## config.mk

```make
export PLATFORM = ihp-sg13g2
export DESIGN_NAME = pattern_queue_flat
export DESIGN_NICKNAME = d
export VERILOG_FILES = /design/src/rtl/pattern_queue_if.sv /design/src/rtl/pattern_queue.sv /design/src/flat_wrapper.sv
export SDC_FILE = /design/constraint.sdc
export NUM_CORES = 1
export LEC_CHECK = 0
export BUFFER_PORTS_ARGS = -buffer_cell sg13g2_buf_2
export CAP_MARGIN = 5
export CORE_UTILIZATION = 42
export DETAILED_ROUTE_END_ITERATION = 10
export PLACE_DENSITY_LB_ADDON = 0.25
export REMOVE_ABC_BUFFERS = 1
export SLEW_MARGIN = 20
export SYNTH_ARGS = -nofsm -noshare
export SYNTH_HDL_FRONTEND = slang
export SYNTH_SLANG_ARGS = --single-unit
```

## constraint.sdc

```tcl
create_clock -name C -period 2.1 [get_ports C]
set_clock_uncertainty 0.2 [all_clocks]
set_input_delay 0.105 -clock C [delete_from_list [all_inputs] [get_ports C]]
set_output_delay 0.105 -clock C [all_outputs]
set_load 0.05 [all_outputs]
```

## src/rtl/pattern_queue_if.sv

```systemverilog
// Bus bundle for the rhythm-game note queue: chart pushes, beat/hit inputs,
// and the judged GOOD/BAD/MISS pulses going out to scoring.
interface pattern_queue_if #(
   parameter int LANES = 4,
   parameter int DEPTH = 16
);
   localparam int LW = $clog2(DEPTH + 1);

   logic             CLR;
   logic [LANES-1:0] I;
   logic             WE;
   logic             TICK;
   logic [LANES-1:0] HIT;
   logic             FULL;
   logic             EMPTY;
   logic [LW-1:0]    LEVEL;
   logic             OVF;
   logic [LANES-1:0] O;
   logic [LANES-1:0] GOOD;
   logic [LANES-1:0] BAD;
   logic [LANES-1:0] MISS;

   modport master (
      output CLR, I, WE, TICK, HIT,
      input  FULL, EMPTY, LEVEL, OVF, O, GOOD, BAD, MISS
   );

   modport slave (
      input  CLR, I, WE, TICK, HIT,
      output FULL, EMPTY, LEVEL, OVF, O, GOOD, BAD, MISS
   );
endinterface

```

## src/rtl/pattern_queue.sv

```systemverilog
// Circular queue of note rows feeding a hit-line head register; judges button
// pulses against the head and emits registered per-lane GOOD/BAD/MISS pulses.
module pattern_queue #(
   parameter int LANES = 4,
   parameter int DEPTH = 16
) (
   input logic             C,
   input logic             INIT_N,
   pattern_queue_if.slave  bus
);
   localparam int LW = $clog2(DEPTH + 1);
   localparam int PW = $clog2(DEPTH);

   logic [LANES-1:0] mem_q [DEPTH];
   logic [PW-1:0]    rdPtr_q, rdPtr_d;
   logic [PW-1:0]    wrPtr_q, wrPtr_d;
   logic [LW-1:0]    level_q, level_d;
   logic             ovf_q, ovf_d;
   logic [LANES-1:0] head_q, head_d;
   logic [LANES-1:0] good_q, good_d;
   logic [LANES-1:0] bad_q, bad_d;
   logic [LANES-1:0] miss_q, miss_d;
   logic             pushOk;
   logic             pop;
   logic             memWe;

   function automatic logic [PW-1:0] nextPtr(input logic [PW-1:0] p);
      return (p == PW'(DEPTH - 1)) ? '0 : p + PW'(1);
   endfunction

   // A full queue still accepts a push on TICK because the pop frees a slot the same edge.
   assign pushOk = bus.WE && ((level_q != LW'(DEPTH)) || bus.TICK);
   assign pop    = bus.TICK && (level_q != '0);

   always_comb begin
      rdPtr_d = rdPtr_q;
      wrPtr_d = wrPtr_q;
      level_d = level_q;
      ovf_d   = ovf_q;
      head_d  = head_q;
      good_d  = '0;
      bad_d   = '0;
      miss_d  = '0;
      memWe   = 1'b0;
      if (bus.CLR) begin
         rdPtr_d = '0;
         wrPtr_d = '0;
         level_d = '0;
         ovf_d   = 1'b0;
         head_d  = '0;
      end else begin
         good_d = bus.HIT & head_q;
         bad_d  = bus.HIT & ~head_q;
         if (bus.TICK) begin
            miss_d = head_q & ~bus.HIT;
            head_d = pop ? mem_q[rdPtr_q] : '0;
            if (pop) rdPtr_d = nextPtr(rdPtr_q);
         end else begin
            head_d = head_q & ~bus.HIT;
         end
         if (bus.WE) begin
            if (pushOk) begin
               memWe   = 1'b1;
               wrPtr_d = nextPtr(wrPtr_q);
            end else begin
               ovf_d = 1'b1;
            end
         end
         if (pushOk && !pop)      level_d = level_q + LW'(1);
         else if (!pushOk && pop) level_d = level_q - LW'(1);
      end
   end

   always_ff @(posedge C or negedge INIT_N) begin
      if (!INIT_N) begin
         rdPtr_q <= '0;
         wrPtr_q <= '0;
         level_q <= '0;
         ovf_q   <= 1'b0;
         head_q  <= '0;
         good_q  <= '0;
         bad_q   <= '0;
         miss_q  <= '0;
      end else begin
         rdPtr_q <= rdPtr_d;
         wrPtr_q <= wrPtr_d;
         level_q <= level_d;
         ovf_q   <= ovf_d;
         head_q  <= head_d;
         good_q  <= good_d;
         bad_q   <= bad_d;
         miss_q  <= miss_d;
      end
   end

   // Row storage is never reset; only pointers and LEVEL define validity.
   always_ff @(posedge C) begin
      if (memWe) mem_q[wrPtr_q] <= bus.I;
   end

   assign bus.FULL  = (level_q == LW'(DEPTH));
   assign bus.EMPTY = (level_q == '0);
   assign bus.LEVEL = level_q;
   assign bus.OVF   = ovf_q;
   assign bus.O     = head_q;
   assign bus.GOOD  = good_q;
   assign bus.BAD   = bad_q;
   assign bus.MISS  = miss_q;
endmodule

```

## src/flat_wrapper.sv

```systemverilog
// flat-port wrapper written by rule: the top's interface ports become plain ports
module pattern_queue_flat 
#(
   parameter int LANES = 4,
   parameter int DEPTH = 16
)
  (C, INIT_N, bus_CLR, bus_I, bus_WE, bus_TICK, bus_HIT, bus_FULL, bus_EMPTY, bus_LEVEL, bus_OVF, bus_O, bus_GOOD, bus_BAD, bus_MISS);
  pattern_queue_if #(.LANES(LANES), .DEPTH(DEPTH)) bus_i ();
  input logic C;
  input logic INIT_N;
  input wire logic [$bits(bus_i.CLR)-1:0] bus_CLR;
  input wire logic [$bits(bus_i.I)-1:0] bus_I;
  input wire logic [$bits(bus_i.WE)-1:0] bus_WE;
  input wire logic [$bits(bus_i.TICK)-1:0] bus_TICK;
  input wire logic [$bits(bus_i.HIT)-1:0] bus_HIT;
  output wire logic [$bits(bus_i.FULL)-1:0] bus_FULL;
  output wire logic [$bits(bus_i.EMPTY)-1:0] bus_EMPTY;
  output wire logic [$bits(bus_i.LEVEL)-1:0] bus_LEVEL;
  output wire logic [$bits(bus_i.OVF)-1:0] bus_OVF;
  output wire logic [$bits(bus_i.O)-1:0] bus_O;
  output wire logic [$bits(bus_i.GOOD)-1:0] bus_GOOD;
  output wire logic [$bits(bus_i.BAD)-1:0] bus_BAD;
  output wire logic [$bits(bus_i.MISS)-1:0] bus_MISS;
  assign bus_i.CLR = bus_CLR;
  assign bus_i.I = bus_I;
  assign bus_i.WE = bus_WE;
  assign bus_i.TICK = bus_TICK;
  assign bus_i.HIT = bus_HIT;
  assign bus_FULL = bus_i.FULL;
  assign bus_EMPTY = bus_i.EMPTY;
  assign bus_LEVEL = bus_i.LEVEL;
  assign bus_OVF = bus_i.OVF;
  assign bus_O = bus_i.O;
  assign bus_GOOD = bus_i.GOOD;
  assign bus_BAD = bus_i.BAD;
  assign bus_MISS = bus_i.MISS;
  pattern_queue #(.LANES(LANES), .DEPTH(DEPTH)) u_core (.C(C), .INIT_N(INIT_N), .bus(bus_i));
endmodule
```

Word-level counts from Yosys, hierarchy flattened
Memories as Yosys holds them, arrays and structs flattened.
Index checks and enable logic that the tools add are counted.
{"block": "op_classes", "n_eq_ne": 5, "bitwise": 5, "reduce_logical": 17, "magnitude_cmp": 0, "mul": 0, "div": 0, "n_mux": 26, "shifts": 0, "n_addsub": 4}
{"operator": "4-bit 2-to-1 mux", "count": 15}
{"operator": "5-bit 2-to-1 mux", "count": 3}
{"operator": "4-bit AND", "count": 3}
{"operator": "4-bit by 1-bit adder with 4-bit output, second input constant", "count": 2}
{"operator": "4-bit equality test, second input constant", "count": 2}
{"operator": "1-bit 2-to-1 mux", "count": 8}
{"operator": "4-bit NOT", "count": 2}
{"operator": "2-bit nonzero test", "count": 4}
{"operator": "2-bit AND reduction", "count": 3}
{"operator": "5-bit by 1-bit adder with 5-bit output, second input constant", "count": 1}
{"operator": "5-bit equality test, second input constant", "count": 1}
{"operator": "5-bit logical NOT", "count": 1}
{"operator": "5-bit != test, second input constant", "count": 1}
{"operator": "5-bit nonzero test", "count": 1}
{"operator": "5-bit by 1-bit subtractor with 5-bit output, second input constant", "count": 1}
{"operator": "1-bit logical AND", "count": 4}
{"operator": "3-bit nonzero test", "count": 1}
{"operator": "1-bit logical NOT", "count": 2}
{"operator": "2-bit != test, second input constant", "count": 1}
{"operator": "1-bit logical OR", "count": 1}
{"block": "totals", "reg_bits": 30, "romBits": 0, "output_inout_bits": 24, "mem_bits_rw": 64, "memories": 1, "latchBits": 0, "wordCells": 66}
{"name": "u_core.mem_q", "depth": 16, "width": 4, "rd": 1, "rd_ports_with_merged_regs": 0, "write_ports": 1, "line_no": "pattern_queue.sv:14", "rtl": "logic [LANES-1:0] mem_q [DEPTH];"}

Longest topological paths before layout
Gate-level depths: netlist of the first run.
{"block": "depth", "ltp_word": 8, "mapped_depth": 7, "mapped_depth_nobuf": 5}

Least setup slack after synthesis of the first run
No wires, ideal clock.
{"block": "synth_timing", "kind": "flip-flop to flip-flop", "from": "reg u_core.level_q[0] (netlist: u_core.bus.LEVEL[0])", "to": "mem u_core.mem_q[3][0]", "setup_time_ns": 0.118, "path_slack_ns": 0.584, "n_path_buf": 0, "path_stages_with_launch": 6, "t_arrival_ns": 1.198, "path_cell_list": "dfrbpq_1 nor4_2 and2_2 nor3_2 nand4_1 mux2_1"}
{"block": "synth_between", "elab_chain_len": 8}
{"element": "start, declared", "line_no": "pattern_queue.sv:17", "rtl": "logic [LW-1:0] level_q, level_d;"}
{"element": "start signal, assigned", "line_no": "pattern_queue.sv:87", "rtl": "level_q <= level_d;"}
{"element": "5-bit != test", "line_no": "pattern_queue.sv:32", "rtl": "assign pushOk = bus.WE && ((level_q != LW'(DEPTH)) || bus.TICK);"}
{"element": "1-bit logical OR", "line_no": "pattern_queue.sv:32"}
{"element": "1-bit logical AND", "line_no": "pattern_queue.sv:32"}
{"element": "1-bit 2-to-1 mux", "line_no": "pattern_queue.sv:62", "rtl": "if (pushOk) begin"}
{"element": "1-bit 2-to-1 mux", "line_no": "pattern_queue.sv:61", "rtl": "if (bus.WE) begin"}
{"element": "1-bit 2-to-1 mux", "line_no": "pattern_queue.sv:45", "rtl": "if (bus.CLR) begin"}
{"element": "1-bit 2-to-1 mux", "line_no": "pattern_queue.sv:98", "rtl": "if (memWe) mem_q[wrPtr_q] <= bus.I;"}
{"element": "1-bit 2-to-1 mux (implied by the code)", "line_no": "pattern_queue.sv:98"}
{"element": "end, declared", "line_no": "pattern_queue.sv:14"}
No other way between the ends.

Worst setup path in the final report of the first run
{"block": "layout_timing", "from": "reg u_core.level_q[1] (netlist: u_core.bus.LEVEL[1])", "to": "mem u_core.mem_q[3][1]"}
Same word-level chain as after synthesis.

==> metrics.cfg, run 1 <==
[pwr]
p_int_w=0.003569
cellPowerDensity_nw_per_um2=477.8
p_sw_share_pct=20.19
power.share.clock_pct=22.5
net-switching-power_w=0.0009030
leakage_nw=636.0
combinationalPowerShare_pct=16.0
power.sequential.fraction_pct=61.5
vdd_ir_drop_max_v=0.003438

[place]
postPlaceCellArea_um2=8778
finalWeightedCongestion=0.5028
placement.io_buffers=36
detailed_place_hpwl_um=9684

[global_routing]
top_usage_layer=Metal2
groute.layer.metal3.usage_pct=10.00
groute.usage.overall_pct=6.025
grt_use_metal4_pct=0
grt_pass1_vias=3061
gr-usage-metal2_pct=14.60
antenna_found_initial=0
grt_pass1_wl_um=20300
grt_start_max_net_pins=17
globalRouteOverflowTotal=0

[yosys]
synth_warnings=1
flip_flop_and_latch_count_after_synthesis=94
syn-mean-instance-area_um2=24.10
sequential_element_share_of_the_synthesized_area_pct=57.74
yosysTopAreaCellShare_pct=57.74
synth_top_flop_cell=sg13g2_dfrbpq_1
synth_area_leaders=sg13g2_dfrbpq_1 58%, sg13g2_mux2_1 17%, sg13g2_mux4_1 7.6%
synth_top_area_cell=sg13g2_dfrbpq_1
post_synth_instance_area_um2=7976
synth.distinct_cells=33
number_of_instances_in_the_synthesized_netlist=331

[final_layout]
antenna-diode-count=0
areaGrowthSynthToFinish_pct=17.36
layout_cell_share_with_drive_strength_beyond_1_pct=14.13
post-route-cell-area_um2=9360
final_nets=480
fillCellCount=1010

[clock_network]
ctsRootBufferMaster=sg13g2_buf_4
tritoncts.num_buffers=17
insertion_delay_ps=340
tritoncts=built
clock_tree.buffer_depth=2
clk_pin_slew_worst_paths_ps=40
cts.sink_count=94
number_of_buffers_inserted_by_post_cts_setup_repair=0
h-tree-depth=4

[critical_path]
setup.worst_path.end_class=flip-flop
endpoint=u_core.mem_q[3][1]$_DFFE_PP_
critPathKind=flip-flop to flip-flop
timing.critical_path.from=u_core.bus.LEVEL[1]$_DFFE_PN0P_
cp_data_required_time_ps=2120
regToRegSetupSlack_ps=490
r2r_cell_count=5
startpoint_type=flip-flop
cp_max_fo=8
crit-reg2reg-capture=u_core.mem_q[3][1]$_DFFE_PP_
arrival_ps=1630
crit-reg2reg-launch=u_core.bus.LEVEL[1]$_DFFE_PN0P_

[routing]
postRouteAntennaNets=0
wl_per_cell_um=27.29
final_wirelength_um=12740
drtIter0Drc=110
firstDrtPassIters=4
num_vias=2766
drc=0
vias_per_cell=5.923

[die]
num_io_pins=37
fp.dieArea_um2=29860
rows=36
floorplan.tapcells=0
initial_core_util_pct=42.70
die_h_um=172.8
core_region_area_um2=18680
dieWidth_um=172.8

[sta]
layout_min_cycle_time_ps=1609
slew-limit-headroom_pct=84.11
report.final.hold_viol_count=0
worst_slew_pin_slew_ps=398.4
setup_tns_ps=0
pins_over_their_fanout_limit=1
final.period_utilization_pct=76.61
rsz_0062_raised_after_global_routing=false
setup_viol=0
fmaxAchievable_mhz=621.6
drv_slew=0

[outcome]
run_status=complete, but fails checks
violations=max-fanout violations

[min_path]
hold_start=bus_WE
timing.hold.worst.class=primary input to flip-flop

[run]
cap_violations=0

routing by layer:
layer   share of wire (%)  wire [um]  up-vias
Metal1                  -          -     1478
Metal2                 52       6575     1260
Metal3                 47       5954       28
Metal4                1.7        213        0
Metal5                  0          0        -
final cells by class:
| type | count | area (um2) | area share (%) |
|---|---|---|---|
| flip-flops and latches | 94 | 4605 | 49.20 |
| clock inverters | 2 | 10.89 | 0.1163 |
| repair buffers | 71 | 691.3 | 7.385 |
| clock buffers | 17 | 391.9 | 4.187 |
| multi-input cells | 207 | 3132 | 33.46 |
| tie cells | 64 | 464.5 | 4.962 |
| inverters | 12 | 65.32 | 0.6978 |
metrics by stage:
step / total power (W) / utilization (%) / hold slack [ps] / std cells / setup slack [ps]
5_1_grt: 0.004641 / 50.11 / 57.12 / 467 / 363.4
4_1_cts: 0.004506 / 50.11 / 2.055 / 467 / 484.0
3_3_place_gp: 0.003471 / 46.99 / 51.46 / 437 / 542.4
6_report: 0.004472 / 50.11 / 33.41 / 467 / 491.3
2_1_floorplan: 0.003269 / - / -42.22 / 377 / 584.0
3_5_place_dp: 0.003486 / 46.99 / 54.04 / 437 / 506.8
kinds of logic (layout without fill, tap and decap cells):
group                     count (synthesis)  count (layout)  share of synthesized area [%]
other                                     1              64                        0.09099
and+or+nand+nor                          88              88                          10.49
xor gates and xnor gates                 13              13                          2.366
buffers and inverters                    29             102                          2.912
DFF                                      94              94                          57.74
AOI/OAI and AO/OA                        16              16                          1.931
muxes                                    90              90                          24.48
worst min path at each step:
stage,to,cells past startpoint
6_report,u_core.bus.LEVEL[4]$_DFFE_PN0P_,6
5_1_grt,u_core.bus.LEVEL[4]$_DFFE_PN0P_,6
3_3_place_gp,u_core.bus.BAD[2]$_DFF_PN0_,1
2_1_floorplan,u_core.bus.LEVEL[1]$_DFFE_PN0P_,1
4_1_cts,u_core.bus.LEVEL[4]$_DFFE_PN0P_,6
3_5_place_dp,u_core.bus.BAD[2]$_DFF_PN0_,1
worst max-delay path: stages, from the launching register on:
cell             delay [ps]
sg13g2_dfrbpq_1         270
sg13g2_nor4_2           100
sg13g2_and2_2           130
sg13g2_nor3_2           160
sg13g2_nand4_1          400
sg13g2_mux2_1           220
power groups by stage:
stage	clock network, W	registers [W]	logic, W
floorplan	0	0.00286	0.000410
global placement	0	0.00277	0.000698
detailed placement	0	0.00278	0.000706
CTS	0.00103	0.00275	0.000723
global route	0.00109	0.00277	0.000781
finish	0.00101	0.00275	0.000715
registers in the layout, summed over array words and instances, names as in the netlist:
| signal | flops |
|---|---|
| u_core.mem_q | 64 |
| u_core.bus.LEVEL | 5 |
| u_core.bus.BAD | 4 |
| u_core.bus.GOOD | 4 |
| u_core.bus.MISS | 4 |
| u_core.bus.O | 4 |
| u_core.rdPtr_q | 4 |
| u_core.wrPtr_q | 4 |
| u_core.bus.OVF | 1 |
synthesized netlist by cell type (6+ instances only):
cell and count:
sg13g2_nor2b_1 6, sg13g2_nand2_1 12, sg13g2_dfrbpq_1 94, sg13g2_nand4_1 6, sg13g2_xor2_1 6, sg13g2_nor2_1 23
sg13g2_buf_1 12, sg13g2_xnor2_1 7, sg13g2_mux4_1 16, sg13g2_nor3_1 7, sg13g2_mux2_1 74, sg13g2_inv_1 12
sg13g2_o21ai_1 6
layout by cell type (no fill, tap or decap), types with 4 or more instances in the layout:
cell type | synthesis | final
sg13g2_nand3_1 | 5 | 5
sg13g2_mux2_1 | 74 | 74
sg13g2_a22oi_1 | 5 | 5
sg13g2_nor2_1 | 23 | 23
sg13g2_nand4_1 | 6 | 6
sg13g2_nor2b_1 | 6 | 6
sg13g2_tiehi | 1 | 64
sg13g2_buf_8 | 2 | 16
sg13g2_mux4_1 | 16 | 16
sg13g2_a21oi_1 | 5 | 5
sg13g2_and2_1 | 5 | 5
sg13g2_nand2_1 | 12 | 12
sg13g2_nor3_2 | 4 | 4
sg13g2_xnor2_1 | 7 | 7
sg13g2_nor3_1 | 7 | 7
sg13g2_xor2_1 | 6 | 6
sg13g2_dlygate4sd3_1 | 0 | 11
sg13g2_and3_1 | 4 | 4
sg13g2_inv_1 | 12 | 14
sg13g2_dfrbpq_1 | 94 | 94
sg13g2_buf_1 | 12 | 21
sg13g2_buf_2 | 2 | 38
sg13g2_o21ai_1 | 6 | 6
what timing repair did:
action / 4_1_cts / 5_1_grt
gates resized for setup: 0 / 0
endpoints found under the hold margin: 74 / 0
hold buffers: 11 / 0
Note: power is estimated with default switching activity, not from simulation.
==> run 2: changes to the inputs <==
==> constraint.sdc (replaced) <==
create_clock -name C -period 1.6 [get_ports C]
set_clock_uncertainty 0.2 [all_clocks]
set_input_delay 0.08 -clock C [delete_from_list [all_inputs] [get_ports C]]
set_output_delay 0.08 -clock C [all_outputs]
set_load 0.05 [all_outputs]
==> run 2 against run 1 <==
- critical endpoint is now u_core.mem_q[14][3]$_DFFE_PP_
- highest routed layer unchanged
- via count increased by 0.87%
- critical path type unchanged
- sequential share of layout area down 0.41 points
- largest cell class unchanged
- worst hold slack improved by 37 ps
- the run still ends with max-fanout violations unresolved
- sequential power up 31%
- wire length about the same
- largest power group unchanged
- non-clock buffer count grew 6
==> metrics.cfg, run 2 (same netlist as run 1, synthesis figures left out) <==
[routing]
num_vias=2790
wl_per_cell_um=26.95
drtIter0Drc=124
postRouteAntennaNets=0
vias_per_cell=5.899
drc=0
firstDrtPassIters=4
final_wirelength_um=12750
routed-wl-metal3_um=6157
topRoutingLayerUsed=Metal4
metal4RoutedLength_um=231
metal2Wirelength_um=6357

[clock_network]
h-tree-depth=4
cts_resized=0
tritoncts=built
tritoncts.num_buffers=17
insertion_delay_ps=330
clock_tree.buffer_depth=2
cts.sink_count=94
ctsRootBufferMaster=sg13g2_buf_4
clk_pin_slew_worst_paths_ps=30

[die]
die_h_um=172.8
floorplan.tapcells=0
core_region_area_um2=18680
fp.dieArea_um2=29860
initial_core_util_pct=42.70
num_io_pins=37
dieWidth_um=172.8
rows=36

[global_routing]
antenna_found_initial=0
grt_pass1_wl_um=20070
globalRouteOverflowTotal=0
grt_start_max_net_pins=17
groute.usage.overall_pct=5.905
grt_pass1_vias=2989

[pwr]
leakage_nw=630.2
cellPowerDensity_nw_per_um2=622.5
total_power_w=0.005876
vdd_ir_drop_max_v=0.02545

[critical_path]
critPathKind=flip-flop to flip-flop
setup.worst_path.end_class=flip-flop
startpoint_type=flip-flop
cp_max_fo=6
arrival_ps=1500
cp_data_required_time_ps=1610

[min_path]
timing.hold.worst.class=flip-flop to flip-flop

[run]
cap_violations=0

[sta]
setup_tns_ps=0
slew-limit-headroom_pct=87.30
setup_viol=0
drv_slew=0
rsz_0062_raised_after_global_routing=false
layout_min_cycle_time_ps=1488
pins_over_their_fanout_limit=1
report.final.hold_viol_count=0
worst_slew_pin_slew_ps=318.5
final.period_utilization_pct=92.98
fmaxAchievable_mhz=672.2

[outcome]
run_status=complete, but fails checks
violations=max-fanout violations

[final_layout]
antenna-diode-count=0
largest_register_ffs=64
layout_cell_share_with_drive_strength_beyond_1_pct=14.59
final-instance-count-excl-fill=473
registers.top_by_ff_count=u_core.mem_q
mostFrequentLayoutCell=sg13g2_dfrbpq_1
final_nets=486
layout.cells.most_common_list=94 x sg13g2_dfrbpq_1, 74 x sg13g2_mux2_1, 64 x sg13g2_tiehi
areaGrowthSynthToFinish_pct=18.33

[place]
placement.io_buffers=36
finalWeightedCongestion=0.4999
detailed_place_hpwl_um=9679
post-place-cells=439

[run 2: critical path, cell delays in order (launching register included)]
cell and delay [ps]:
sg13g2_dfrbpq_1 230, sg13g2_nor4_2 260, sg13g2_nand2_2 150, sg13g2_and3_1 170, sg13g2_nand2_1 160, sg13g2_mux2_1 200
[run 2: worst paths after layout]
check	from	to	slack, ps	cells after the start
hold / removal	u_core.bus.O[2]$_DFF_PN0_	u_core.bus.BAD[2]$_DFF_PN0_	70	1
setup reg to reg	u_core.bus.LEVEL[2]$_DFFE_PN0P_	u_core.mem_q[14][3]$_DFFE_PP_	110	5
min in group asynchronous	INIT_N	u_core.bus.LEVEL[0]$_DFFE_PN0P_	150	2
hold reg to reg	u_core.bus.O[2]$_DFF_PN0_	u_core.bus.BAD[2]$_DFF_PN0_	70	1
setup / recovery	u_core.bus.LEVEL[2]$_DFFE_PN0P_	u_core.mem_q[14][3]$_DFFE_PP_	110	5
max in group asynchronous	INIT_N	u_core.bus.O[1]$_DFF_PN0_	740	3
[run 2: repair_timing]
item | 4_1_cts | 5_1_grt
hold endpoints to repair | 97 | 0
hold buffers | 13 | 0
setup endpoints to repair | 0 | 8
setup buffers | 0 | 2
[run 2: through the flow]
step | instance area, um2 | hold slack (ps) | util, % | setup WS, ps
2_1_floorplan | 8266 | -67.22 | - | 84.02
3_3_place_gp | 8794 | 38.73 | 47.08 | 92.74
3_5_place_dp | 8794 | 36.58 | 47.08 | 74.32
4_1_cts | 9409 | 64.77 | 50.37 | 48.87
5_1_grt | 9439 | 79.12 | 50.52 | 6.065
6_report | 9439 | 70.19 | 50.52 | 112.3
[run 2: cell type report]
class | instances | area (um2)
repair buffers | 77 | 769.3
clock buffers | 17 | 391.9
clock inverters | 2 | 10.89
tie cells | 64 | 464.5
flip-flops and latches | 94 | 4605
fillers | 1017 | 9243
inverters | 12 | 65.32
multi-input cells | 207 | 3132
[run 2: power by group]
group / switching [W] / internal, W
Sequential: 0.000107 / 0.00350
Combinational: 0.000516 / 0.000433
Clock: 0.000563 / 0.000757
Total: 0.00119 / 0.00469
[run 2: metal layers]
metal / vias up / global-route usage (%)
Metal1: 1487 / -
Metal2: 1263 / 13.86
Metal3: 40 / 10.14
Metal4: 0 / 0
Metal5: - / 0
==> run 3: changes to the inputs <==
--- a/config.mk
+++ b/config.mk
@@ -9,7 +9,8 @@
 export CAP_MARGIN = 5
 export CORE_UTILIZATION = 42
 export DETAILED_ROUTE_END_ITERATION = 10
-export PLACE_DENSITY_LB_ADDON = 0.25
+export GPL_ROUTABILITY_DRIVEN = 0
+export PLACE_DENSITY = 0.62
 export REMOVE_ABC_BUFFERS = 1
 export SLEW_MARGIN = 20
 export SYNTH_ARGS = -nofsm -noshare
==> constraint.sdc (replaced) <==
create_clock -name C -period 1.2 [get_ports C]
set_clock_uncertainty 0.2 [all_clocks]
set_input_delay 0.06 -clock C [delete_from_list [all_inputs] [get_ports C]]
set_output_delay 0.06 -clock C [all_outputs]
set_load 0.05 [all_outputs]
==> run 3 against run 2 <==
- the flow finishes with violations (negative hold slack, max-fanout violations, negative setup slack)
- register-to-register slack got worse by 290 ps
- worst hold slack got worse by 180 ps
- cell count rose by 12%
- critical path depth rose by 3
- via count rose by 7.4%
==> metrics.cfg, run 3 (same netlist as run 1, synthesis figures left out) <==
[clock_network]
clk_pin_slew_worst_paths_ps=30
tritoncts=built
insertion_delay_ps=340
h-tree-depth=4
ctsRootBufferMaster=sg13g2_buf_4
clock_tree.buffer_depth=2
hold_buffers=14
cts.sink_count=94
tritoncts.num_buffers=17

[sta]
setup_ws_ps=-182.2
rsz_0062_raised_after_global_routing=true
layout_min_cycle_time_ps=1382
whs_ps=-107.9
setup_tns_ps=-9581
setup_viol=82
drv_slew=0
pins_over_their_fanout_limit=1
fmaxAchievable_mhz=723.5
report.final.hold_viol_count=1
slew-limit-headroom_pct=89.64
worst_slew_pin_slew_ps=259.7
final.period_utilization_pct=115.2

[die]
dieWidth_um=172.8
rows=36
initial_core_util_pct=42.70
die_h_um=172.8
fp.dieArea_um2=29860
num_io_pins=37
floorplan.tapcells=0
core_region_area_um2=18680

[critical_path]
timing.critical_path.from=u_core.bus.LEVEL[2]$_DFFE_PN0P_
critPathMaxStageDelay_ps=240
crit-reg2reg-launch=u_core.bus.LEVEL[2]$_DFFE_PN0P_
critical-path-top-cell-by-count=sg13g2_buf_2
startpoint_type=flip-flop
setup.worst_path.end_class=flip-flop
slowest_stage=sg13g2_or4_1
crit_chain=buf_2 -> or4_1 -> buf_2 -> buf_2 -> mux2_1 -> o21ai_1 -> xor2_1 -> nor2_1
cp_max_fo=3
timing.critical_path.buf_inv=3
critical_path.top_delay_family=simple AND/OR/NAND/NOR gates
cp_data_required_time_ps=1220
arrival_ps=1400
critPathKind=flip-flop to flip-flop

[final_layout]
areaGrowthSynthToFinish_pct=27.98
mostFrequentLayoutCell=sg13g2_dfrbpq_1
antenna-diode-count=0
largest_register_ffs=64
layout.cells.most_common_list=91 x sg13g2_dfrbpq_1, 74 x sg13g2_mux2_1, 64 x sg13g2_tiehi
layout_cell_share_with_drive_strength_beyond_1_pct=23.63
final_util_pct=54.64
registers.top_by_ff_count=u_core.mem_q
final_nets=542

[outcome]
run_status=complete, but fails checks
violations=negative hold slack, max-fanout violations, negative setup slack

[pwr]
total_power_w=0.008281
leakage_nw=594.2
vdd_ir_drop_max_v=0.004277
cellPowerDensity_nw_per_um2=811.3

[routing]
firstDrtPassIters=4
vias_per_cell=5.664
drtIter0Drc=140
drc=0
postRouteAntennaNets=0
num_vias=2996
wl_per_cell_um=26.47
final_wirelength_um=14000

[place]
detailed_place_hpwl_um=10370
placement.io_buffers=36

[global_routing]
grt_pass1_vias=3280
antenna_found_initial=0
globalRouteOverflowTotal=0
grt_pass1_wl_um=22200
grt_start_max_net_pins=17
groute.usage.overall_pct=6.602

[min_path]
timing.hold.worst.class=primary input to flip-flop
hold_start=bus_TICK

[run]
cap_violations=0

==> run 3: cell types whose count changed in the layout (fill, tap and decap cells not counted), sizes merged <==
cell,delta
buf,+55
dlygate4sd3,+1
==> run 3: power breakdown <==
| group | total, W | internal [W] | switching, W |
|---|---|---|---|
| logic | 0.00173 | 0.000871 | 0.000857 |
| clock network | 0.00175 | 0.00101 | 0.000743 |
| registers | 0.00480 | 0.00467 | 0.000130 |
==> run 3: worst paths after layout <==
path	end	slack, ps	cells after the start
setup / recovery	u_core.bus.LEVEL[0]$_DFFE_PN0P_	-180	8
hold / removal	u_core.bus.LEVEL[4]$_DFFE_PN0P_	-110	5
setup reg to reg	u_core.bus.LEVEL[0]$_DFFE_PN0P_	-180	8
hold reg to reg	u_core.bus.BAD[3]$_DFF_PN0_	80	1
max in group asynchronous	u_core.bus.O[1]$_DFF_PN0_	440	3
min in group asynchronous	u_core.wrPtr_q[3]$_DFFE_PN0P_	300	3
==> run 3: worst register-to-register path: stages (launching register included) <==
cell and delay [ps]:
sg13g2_dfrbpq_2 190, sg13g2_buf_2 80, sg13g2_or4_1 240, sg13g2_buf_2 110, sg13g2_buf_2 80, sg13g2_mux2_1 140, sg13g2_o21ai_1 60, sg13g2_xor2_1 120
sg13g2_nor2_1 60
==> run 3: layout make-up <==
type / count / area (um2)
fill: 998 / 8473
sequential: 94 / 4610
multi-input combinational: 207 / 3241
timing repair buffer: 133 / 1422
tie: 64 / 464.5
clock buffer: 17 / 391.9
inverter: 12 / 67.13
clock inverter: 2 / 10.89
==> run 3: timing repair <==
item	4_1_cts	5_1_grt
cloned	0	0
setup endpoints to repair	82	86
setup buffers	18	2
resized for setup	32	18
hold endpoints to repair	120	1
pin swaps	19	6
==> run 3: layer usage <==
metal | wire length, um | GRT usage [%] | up-vias
Metal1 | - | - | 1605
Metal2 | 7560 | 16.70 | 1351
Metal3 | 6263 | 10.42 | 40
Metal4 | 177 | 0 | 0
Metal5 | 0 | 0 | -
==> run 3: through the flow <==
step,instance area [um2],setup WS (ps),cells
floorplan,8266,-316.0,377
global placement,9204,-144.5,478
detailed placement,9204,-182.6,478
CTS,10110,-167.0,527
global route,10210,-248.9,529
finish,10210,-182.2,529
